<file path="config.mk">
export PLATFORM = asap7
export DESIGN_NAME = wait_screen_blitter
export DESIGN_NICKNAME = d
export VERILOG_FILES = /design/src/rtl/wait_screen_blitter.sv
export SDC_FILE = /design/constraint.sdc
export NUM_CORES = 1
export LEC_CHECK = 0
export BUFFER_PORTS_ARGS = -buffer_cell BUFx2_ASAP7_75t_R
export CAP_MARGIN = 40
export CORE_MARGIN = 1
export CORE_UTILIZATION = 25
export CORNER = TC
export DETAILED_ROUTE_END_ITERATION = 12
export MAX_ROUTING_LAYER = M5
export PLACE_DENSITY = 0.4
export SYNTH_ARGS = -nofsm -noshare
export SYNTH_HDL_FRONTEND = slang
export SYNTH_SLANG_ARGS = --single-unit
</file>
<file path="constraint.sdc">
# times in ps, capacitances in fF
create_clock -name clk -period 460 [get_ports clk]
set_clock_uncertainty 10 [all_clocks]
set_input_delay 69 -clock clk [delete_from_list [all_inputs] [get_ports clk]]
set_output_delay 69 -clock clk [all_outputs]
set_load 0.5 [all_outputs]
</file>
<file path="src/rtl/wait_screen_blitter.sv">
// Copies a W x H image from ROM into a framebuffer window at (X0,Y0), one pixel per READ/WAIT/WRITE pass.
// Optional colour-key skipping is enabled by defining WAIT_BLIT_TRANSPARENT_EN.
module wait_screen_blitter #(
    parameter int         X0          = 160,
    parameter int         Y0          = 130,
    parameter int         W           = 320,
    parameter int         H           = 220,
    parameter logic [8:0] TRANSPARENT = 9'h1FF
) (
    input  logic        clk,
    input  logic        reset,
    input  logic        start,
    input  logic        abort,
    output logic        busy,
    output logic        done,
    output logic [16:0] rom_address,
    input  logic [8:0]  rom_data,
    output logic [9:0]  fb_x,
    output logic [9:0]  fb_y,
    output logic [8:0]  fb_color,
    output logic        fb_write,
    input  logic        fb_ready
);

`ifdef WAIT_BLIT_TRANSPARENT_EN
    localparam bit KEY_EN = 1'b1;
`else
    localparam bit KEY_EN = 1'b0;
`endif

    typedef enum logic [2:0] {IDLE, READ, WAIT, WRITE, DONE} state_t;

    state_t      state, state_nxt;
    logic [9:0]  x_within, y_within;
    logic [16:0] addr;
    logic        last, handshake, skip, step, clear;

    assign last      = (x_within == 10'(W - 1)) && (y_within == 10'(H - 1));
    assign handshake = (state == WRITE) && fb_ready;
    assign skip      = KEY_EN && (state == WAIT) && (rom_data == TRANSPARENT);
    // The last pixel never advances, so the address stays within W*H-1.
    assign step      = (handshake || skip) && !last;
    assign clear     = (abort && state != IDLE) || (state == DONE);

    assign rom_address = addr;
    assign fb_x        = 10'(X0) + x_within;
    assign fb_y        = 10'(Y0) + y_within;

    always_ff @(posedge clk or posedge reset) begin
        if (reset) state <= IDLE;
        else       state <= state_nxt;
    end

    always_comb begin
        state_nxt = state;
        case (state)
            IDLE:    if (start) state_nxt = READ;
            READ:    state_nxt = WAIT;
            WAIT:    state_nxt = skip ? (last ? DONE : READ) : WRITE;
            WRITE:   if (fb_ready) state_nxt = last ? DONE : READ;
            DONE:    state_nxt = IDLE;
            default: state_nxt = IDLE;
        endcase
        // Abort outranks both start (in IDLE) and a same-cycle handshake.
        if (abort) state_nxt = IDLE;
    end

    always_comb begin
        busy     = (state != IDLE);
        done     = (state == DONE) && !abort;
        fb_write = (state == WRITE) && !abort;
    end

    always_ff @(posedge clk or posedge reset) begin
        if (reset) begin
            x_within <= '0;
            y_within <= '0;
            addr     <= '0;
            fb_color <= '0;
        end else if (clear) begin
            x_within <= '0;
            y_within <= '0;
            addr     <= '0;
        end else begin
            if (state == WAIT) fb_color <= rom_data;
            if (step) begin
                addr <= addr + 17'd1;
                if (x_within == 10'(W - 1)) begin
                    x_within <= '0;
                    y_within <= y_within + 10'd1;
                end else begin
                    x_within <= x_within + 10'd1;
                end
            end
        end
    end

endmodule

</file>
==> out/qor.txt, run 1 <==
Status: finished clean
DRC viols: 0
Pre-CTS setup slack: 93.99 ps
ANT nets after route: 0
Post-CTS setup buffers: 0
Crit Path Class: reg2out
Ys flop type: DFFASRHQNx1
Largest net degree at the start of global routing: 50
Post-synth cell types: 31
Req. time, crit path: 381 ps
Sink Count: 49
Layout area overhead: 19.60%
Initial Utilization: 0.2567
Final hold vios: 0
Hold Path Class: in2reg
Worst slew pin tran: 222.8 ps
DR iter-0 viols: 57
Critical path launch point type: register
Share of cells above drive strength 1: 0.3435
Unrepaired setup endpoints after global routing: no
Crit path setup slack, layout: 73.79 ps
Total of max-cap violations: 0
# resized after CTS: 0
DP HPWL: 695.7 um
DRT Pass-1 Iters: 3
Cts hold-fix bufs: 0
Yosys warns: 1
Placed cell area: 51.57 sq um
#FFs+latches synth: 49
Setup TNS: 0 ps
Die ar.: 232.3 sq um
Die W: 15.24 um
Final nets: 438
Tmin final: 386.2 ps
Row count: 48
Cells after synthesis: 327
Htree depth: 2
Fraction of power spent switching nets: 0.3419
PwrDens: 4342 nW/um^2
Grt total ovfl: 0
Skew-Pair Late Insertion Delay: 59 ps
Max Slew Vio Count: 0
VDD IR max: 1.208 mV
CP max FO: 8
Vias in the first global route: 3007
Bufs on Longest Clock Path: 2
Relative slew slack: 0.3036
Design Area, Final: 52.42 sq um
DR WL/cell: 1.848 um
Syn avg cell area: 0.1340 sq um
Chip Height: 15.24 um
Port bufs: 62
Core area: 170.8 sq um
# diodes: 0
Maximum clock frequency: 2.589 GHz
Clk slew on worst S/H paths: 29 ps
Final setup vio count: 0
Global-route wire length before repair: 1504 um
Async SR Flop Fraction: 1.000
P_sw: 77.80 uW
Crit path DAT: 307 ps
Seq pwr share: 0.449
Placer Congestion: 0.5451
Top Ports: 63
GRT Util Overall: 0.06658
LEAKAGE: 40.23 nW
Pint: 149.7 uW
CTS tree: built
Mapped Area: 43.83 sq um
Final period util: 0.8396
Final WL: 963 um
Clock root buffer: BUFx4
Drt via density: 6.125
CP Capture Type: output port
Routed vias: 3191
Post-synthesis sequential area ratio: 0.4238
Comb power frac: 0.232
Clock share of power: 0.319
Inserted Clock Buffers: 5
==> logic make-up (layout without fill, tap and decap cells) <==
logic type / after synthesis / count (layout) / share of synthesized area
other cells: 1 / 49 / 0.0009980
xor+xnor: 14 / 14 / 0.05123
compound gates: 72 / 72 / 0.1773
buf+inv: 76 / 126 / 0.09880
simple gates: 115 / 115 / 0.2478
flops: 49 / 49 / 0.4238
==> worst max-delay path: stages (launching register included) <==
cell and delay, ps:
DFFASRHQNx1 93, OR3x1 46, OR2x2 32, AO21x1 24, XOR2x2 34, BUFx2 18
==> cell usage in the layout (no fill, tap or decap), drive strengths merged <==
cell type / instances
AOI211: 3
OA21: 23
AOI21: 5
DFFASRHQN: 49
BUF: 71
AND3: 18
NOR3: 3
AND2: 12
OAI21: 14
XNOR2: 8
OA211: 11
OR4: 11
NOR2: 13
OR5: 7
NAND2: 18
AND4: 3
OR3: 19
INV: 55
AO21: 16
TIEHI: 49
AND5: 3
OR2: 8
XOR2: 6
==> power groups by stage <==
stage                     Combinational (mW)  Clock [mW]  Sequential [mW]
after floorplan                       0.0370           0            0.104
after global placement                0.0528           0            0.105
after detailed placement              0.0537           0            0.105
after CTS                             0.0537      0.0756            0.102
after global routing                  0.0565      0.0784            0.103
final                                 0.0527      0.0726            0.102
==> metrics by stage <==
step / hold WS [ps] / util / power (mW) / cells
6_report: 14.88 / 0.3070 / 0.2276 / 521
5_1_grt: 13.07 / 0.3070 / 0.2381 / 521
4_1_cts: 12.26 / 0.3070 / 0.2318 / 521
3_5_place_dp: 60.45 / 0.3020 / 0.1587 / 513
3_3_place_gp: 60.83 / 0.3011 / 0.1581 / 512
2_1_floorplan: 58.96 / - / 0.1412 / 375
==> registers in the layout, indices dropped and copies added, names as in the netlist <==
name / flops
y_within: 10
x_within: 10
state: 3
rom_address: 17
fb_color: 9
==> cell type report <==
class,count,area (sq um)
fillers,853,118.3
clock inverters,2,0.1604
repair buffers,65,4.841
flip-flops and latches,49,18.57
multi-input cells,201,20.88
tie cells,49,2.143
inverters,53,2.333
well taps,96,2.799
clock buffers,6,0.6853
==> path summary, 6_finish.rpt <==
| kind | endpoint | from | slack (ps) | cells after the start |
|---|---|---|---|---|
| worst min register to register | fb_color[1] | fb_color[1] | 59 | 2 |
| worst max register to register | rom_address[12] | x_within[0] | 90 | 6 |
| worst max-delay path | fb_y[9] | y_within[3] | 74 | 5 |
| max in group asynchronous | x_within[3] | reset | 347 | 2 |
| min in group asynchronous | fb_color[2] | reset | 49 | 2 |
| worst min-delay path | state[0] | start | 15 | 3 |
==> routing by layer <==
layer / up-vias / routed length, um / global-route usage
M5: 0 / 46 / 0.01877
M4: 40 / 58 / 0.01460
M7: - / 0 / -
M3: 127 / 436 / 0.09565
M1: 1232 / - / -
M6: 0 / 0 / -
M2: 1792 / 423 / 0.1218
==> synthesized netlist by cell type, types with 8 or more instances <==
cell type | number | share of area
INVx1 | 53 | 0.053
DFFASRHQNx1 | 49 | 0.42
OA21x2 | 23 | 0.054
OR3x1 | 19 | 0.038
NAND2x1 | 18 | 0.036
AND3x1 | 17 | 0.034
AO21x1 | 16 | 0.032
BUFx2 | 16 | 0.027
OAI21x1 | 14 | 0.037
NOR2x1 | 13 | 0.026
AND2x2 | 12 | 0.024
OA211x2 | 11 | 0.029
OR4x1 | 9 | 0.021
XNOR2x2 | 8 | 0.029
Note: power is estimated with default switching activity, not from simulation.
==> run 2: changes to the inputs <==
--- a/config.mk
+++ b/config.mk
@@ -5,6 +5,7 @@
 export SDC_FILE = /design/constraint.sdc
 export NUM_CORES = 1
 export LEC_CHECK = 0
+export ABC_AREA = 1
 export BUFFER_PORTS_ARGS = -buffer_cell BUFx2_ASAP7_75t_R
 export CAP_MARGIN = 40
 export CORE_MARGIN = 1
@@ -12,7 +13,7 @@
 export CORNER = TC
 export DETAILED_ROUTE_END_ITERATION = 12
 export MAX_ROUTING_LAYER = M5
-export PLACE_DENSITY = 0.4
+export PLACE_DENSITY = 0.41
 export SYNTH_ARGS = -nofsm -noshare
 export SYNTH_HDL_FRONTEND = slang
 export SYNTH_SLANG_ARGS = --single-unit
==> constraint.sdc (replaced) <==
# times in ps, capacitances in fF
create_clock -name clk -period 330 [get_ports clk]
set_clock_uncertainty 10 [all_clocks]
set_input_delay 49.5 -clock clk [delete_from_list [all_inputs] [get_ports clk]]
set_output_delay 49.5 -clock clk [all_outputs]
set_load 0.5 [all_outputs]
==> out/qor.txt, run 2 <==
Status: finished with violations
Failing checks: setup timing
Chip Height: 16.46 um
Mapped Area: 52.28 sq um
DRT Pass-1 Iters: 3
Vias in the first global route: 3560
DRC viols: 0
Final Util: 0.3160
LEAKAGE: 51.86 nW
Ys flop type: DFFASRHQNx1
Core area: 206.3 sq um
Design Area, Final: 65.20 sq um
Crit path setup slack, layout: -15.23 ps
Post-synthesis sequential area ratio: 0.3553
Placed cell area: 62.61 sq um
GRT M3 Usage: 0.1074
Drt via density: 5.685
Family with the most delay on the worst path: simple AND/OR/NAND/NOR gates
Buf/Inv on CP: 1
Synth top cells by count: 62 x NAND2x1, 55 x INVx1, 53 x NOR2x1
M4 Track Usage GR: 0.01619
CTS tree: built
ANT nets after route: 0
Final period util: 1.046
Slowest Stage Delay on Critical Path: 70 ps
Critical path launch point type: register
GRT Max-Usage Layer: M2
Row count: 53
Unrepaired setup endpoints after global routing: yes
Final hold vios: 0
Tmin final: 345.2 ps
Cell repeated most along the worst path: NAND2x1
Htree depth: 2
Bufs on Longest Clock Path: 2
Number of flip-flops in the largest register: 17
Crit path cell chain: NOR2x1, NAND2x1, NOR2x1, NAND2x1, NAND2x1, NAND2x1, XOR2x2, BUFx3
Most frequent cell after synthesis: NAND2x1
Post-synth top area share: 0.3553
Routed vias: 3701
Port bufs: 62
Total of max-cap violations: 0
Global routing usage on M2: 0.1219
Crit path DAT: 286 ps
Max Slew Vio Count: 0
Yosys warns: 1
FF+latch area: 18.57 sq um
Placer Congestion: 0.5759
VDD IR max: 2.241 mV
Final nets: 558
Die ar.: 271.0 sq um
Commonest non-fill, non-tap cell in the layout: BUFx2
Share of cells above drive strength 1: 0.2881
GRT Util Overall: 0.06918
Largest net degree at the start of global routing: 29
Grt total ovfl: 0
Req. time, crit path: 271 ps
Final setup vio count: 3
Sink Count: 49
Pre-CTS setup slack: 1.298 ps
Initial Utilization: 0.2534
#FFs+latches synth: 49
Async SR Flop Fraction: 1.000
Global-route wire length before repair: 1805 um
# diodes: 0
Post-synth cell types: 25
Final WL: 1153 um
Most frequent cells in the layout: 67 x BUFx2, 62 x NAND2x1, 54 x INVx1
DR iter-0 viols: 47
Top post-synthesis cells by area: DFFASRHQNx1 36%, NAND2x1 10%, NOR2x1 8.9%, OAI21x1 8.5%, NAND3x1 6.7%
Skew-Pair Late Insertion Delay: 61 ps
DP HPWL: 842.4 um
Relative slew slack: 0.5770
PwrDens: 6349 nW/um^2
Yosys top cell by area: DFFASRHQNx1
Layout area overhead: 24.71%
Maximum clock frequency: 2.897 GHz
Inserted Clock Buffers: 5
Top Ports: 63
Placed Cells: 624
DR WL/cell: 1.771 um
Clk slew on worst S/H paths: 31 ps
Hold Path Class: in2async
Die W: 16.46 um
CP max-delay cell: DFFASRHQNx1
Setup TNS: -21.39 ps
Area occupied by multi-input gates: 29.50 sq um
Clock root buffer: BUFx4
Final cell count without fillers: 651
Cells after synthesis: 405
CP max FO: 2
Syn avg cell area: 0.1291 sq um
Crit Path Class: reg2out
Filler cells: 1031
CP Capture Type: output port
Worst slew pin tran: 135.3 ps
-- run 2: cell count changes in the layout (fill, tap and decap cells not counted), moves of 10 or more --
cell,delta
OAI21x1,+24
OR3x1,-17
OA21x2,-20
XOR2x2,+12
NOR2x1,+40
AO21x1,+10
OA211x2,-11
NAND2x1,+44
BUFx3,+31
NAND3x1,+22
-- run 2: kinds of logic (layout without fill, tap and decap cells) --
group,after synthesis,after routing,synth area share
DFF,49,49,0.3553
other,1,49,0.0008366
buffers and inverters,80,172,0.08087
xor gates and xnor gates,18,18,0.05521
and+or+nand+nor,175,175,0.3369
AOI/OAI and AO/OA,82,82,0.1709
-- run 2: worst paths after layout --
path | end | cells after the start | from | slack (ps)
min reg2reg | rom_address[1] | 1 | rom_address[1] | 52
max reg2reg | x_within[8] | 9 | state[0] | 12
min | fb_color[5] | 2 | reset | 6
max | fb_y[9] | 8 | y_within[1] | -15
max in group asynchronous | x_within[1] | 3 | reset | 218
min in group clk | fb_color[0] | 3 | rom_data[0] | 12
-- run 2: what timing repair did --
action | CTS | global route
pin swaps | 7 | 5
setup buffers | 8 | 2
gates resized for setup | 4 | 6
hold buffers | 9 | 0
endpoints found under the hold margin | 9 | 0
endpoints found under the setup margin | 4 | 20
-- run 2: per-layer routing --
metal  wire length (um)  vias up
M3                  557      119
M2                  501     2054
M1                    -     1491
M5                   31        0
M7                    0        -
M6                    0        0
M4                   62       37
-- run 2: area by class of cell --
type | instances | share of cell area
Clock inverter | 2 | 0.002460
Clock buffer | 6 | 0.01051
Inverter | 60 | 0.04182
Tie cell | 49 | 0.03287
Multi-Input combinational cell | 275 | 0.4524
Tap cell | 106 | 0.04741
Sequential cell | 49 | 0.2849
Timing Repair Buffer | 104 | 0.1277
-- run 2: per-stage QoR --
stage,power (mW),hold WS [ps]
after global placement,0.3117,52.31
after global routing,0.4341,4.913
after floorplan,0.2706,47.40
after CTS,0.4200,4.162
final,0.4140,5.653
after detailed placement,0.3121,53.76
-- run 2: where the power goes --
| group | internal [mW] | switching, mW | leakage [nW] |
|---|---|---|---|
| logic | 0.0633 | 0.0916 | 43.7 |
| clock network | 0.0406 | 0.0640 | 1.01 |
| registers | 0.139 | 0.0154 | 7.18 |
==> run 3: changes to the inputs <==
--- a/config.mk
+++ b/config.mk
@@ -7,11 +7,11 @@
 export LEC_CHECK = 0
 export ABC_AREA = 1
 export BUFFER_PORTS_ARGS = -buffer_cell BUFx2_ASAP7_75t_R
-export CAP_MARGIN = 40
 export CORE_MARGIN = 1
 export CORE_UTILIZATION = 25
 export CORNER = TC
 export DETAILED_ROUTE_END_ITERATION = 12
+export GPL_TIMING_DRIVEN = 0
 export MAX_ROUTING_LAYER = M5
 export PLACE_DENSITY = 0.41
 export SYNTH_ARGS = -nofsm -noshare
==> out/qor.txt, run 3 (same netlist as run 2, synthesis figures left out) <==
Initial Utilization: 0.2534
Worst hold slack: 12.05 ps
Hold Path Class: in2reg
Global-route wire length before repair: 1912 um
Final hold vios: 0
Share of cells above drive strength 1: 0.3074
Failing checks: setup timing
Status: finished with violations
Top Ports: 63
Pwr Total: 427.3 uW
Tmin final: 355.5 ps
VDD IR max: 2.261 mV
Wl on M2: 533 um
GRT Util Overall: 0.07303
CP Capture Type: output port
Maximum clock frequency: 2.813 GHz
LEAKAGE: 52.62 nW
Final nets: 566
Bufs on Longest Clock Path: 2
Grt total ovfl: 0
Largest net degree at the start of global routing: 29
DRT Pass-1 Iters: 3
Relative slew slack: 0.6393
Total of max-cap violations: 0
Layout area overhead: 26.52%
Skew-Pair Late Insertion Delay: 61 ps
Unrepaired setup endpoints after global routing: yes
Die W: 16.46 um
Worst slew pin tran: 115.4 ps
Inserted Clock Buffers: 5
Req. time, crit path: 271 ps
Clk slew on worst S/H paths: 30 ps
DP HPWL: 867.2 um
Final setup vio count: 3
Drt via density: 5.683
Chip Height: 16.46 um
Critical path launch point type: register
Die ar.: 271.0 sq um
Filler cells: 1068
Final Util: 0.3206
Routed vias: 3745
DR WL/cell: 1.818 um
Crit path setup slack, layout: -25.55 ps
DRC viols: 0
# diodes: 0
Final period util: 1.077
DR iter-0 viols: 45
Htree depth: 2
ANT nets after route: 0
Max Slew Vio Count: 0
Vias in the first global route: 3702
PwrDens: 6460 nW/um^2
Clock root buffer: BUFx4
Number of flip-flops in the largest register: 17
Crit path DAT: 296 ps
Sink Count: 49
Placer Congestion: 0.5625
Core area: 206.3 sq um
Routed wl M4: 75 um
Row count: 53
CP max FO: 2
CTS tree: built
Final WL: 1198 um
Most frequent cells in the layout: 81 x BUFx2, 61 x NAND2x1, 53 x INVx1
M3 wire len: 556 um
Port bufs: 62
Commonest non-fill, non-tap cell in the layout: BUFx2
Crit Path Class: reg2out
==> run 3: what timing repair did <==
action                     4_1_cts  5_1_grt
setup endpoints to repair       27       40
resized for setup               17        7
hold buffers                    10        0
pin swaps                        7        9
gates cloned                     0        2
setup buffers                    9        9
hold endpoints to repair        18        0
==> run 3: metrics by stage <==
stage / setup slack [ps] / std cells / instance area (sq um) / TNS [ps]
after floorplan: 20.52 / 453 / 54.38 / 0
after global placement: -12.50 / 621 / 61.99 / -139.9
after detailed placement: -11.92 / 622 / 62.33 / -119.1
after CTS: -33.38 / 649 / 65.10 / -79.42
after global routing: -41.49 / 659 / 66.15 / -112.8
final: -25.55 / 659 / 66.15 / -51.88
==> run 3: worst max-delay path, stage by stage, from the launching register on <==
cell and delay (ps):
DFFASRHQNx1 71, NOR2x1 24, NAND2x1 19, NOR2x1 18
NAND2x1 22, NAND2x1 17, NAND2x1 16, XOR2x2 30
BUFx3 17
==> run 3: path summary, 6_finish.rpt <==
path / from / to / slack [ps] / cells past startpoint
worst max register to register: y_within[1] / y_within[3] / 13 / 9
worst min-delay path: rom_data[0] / fb_color[0] / 12 / 3
worst min register to register: rom_address[1] / rom_address[1] / 51 / 1
max in group asynchronous: reset / x_within[7] / 215 / 4
min in group asynchronous: reset / fb_color[5] / 15 / 3
worst max-delay path: y_within[1] / fb_y[9] / -26 / 8
==> run 3: layout make-up <==
cell class,instances,area (sq um),share of cell area
plain buffers,20,1.779,0.02689
clock buffers,6,0.7144,0.01080
clock inverters,2,0.1458,0.002204
inverters,60,2.756,0.04166
multi-input cells,275,29.67,0.4485
flip-flops and latches,49,18.57,0.2808
well taps,106,3.091,0.04673
tie cells,49,2.143,0.03240
repair buffers,92,7.275,0.1100
==> run 3: metal layers <==
layer,part of all wire,vias up,track usage
M1,-,1507,-
M2,0.44,2071,0.1350
M3,0.46,131,0.1088
M4,0.063,36,0.01707
M5,0.028,0,0.01327
M6,0,0,-
M7,0,-,-
==> run 3: where the power goes <==
group          switching [mW]  internal (mW)  total [mW]
combinational          0.0972         0.0710       0.168
sequential             0.0153          0.139       0.154
clock                  0.0619         0.0429       0.105
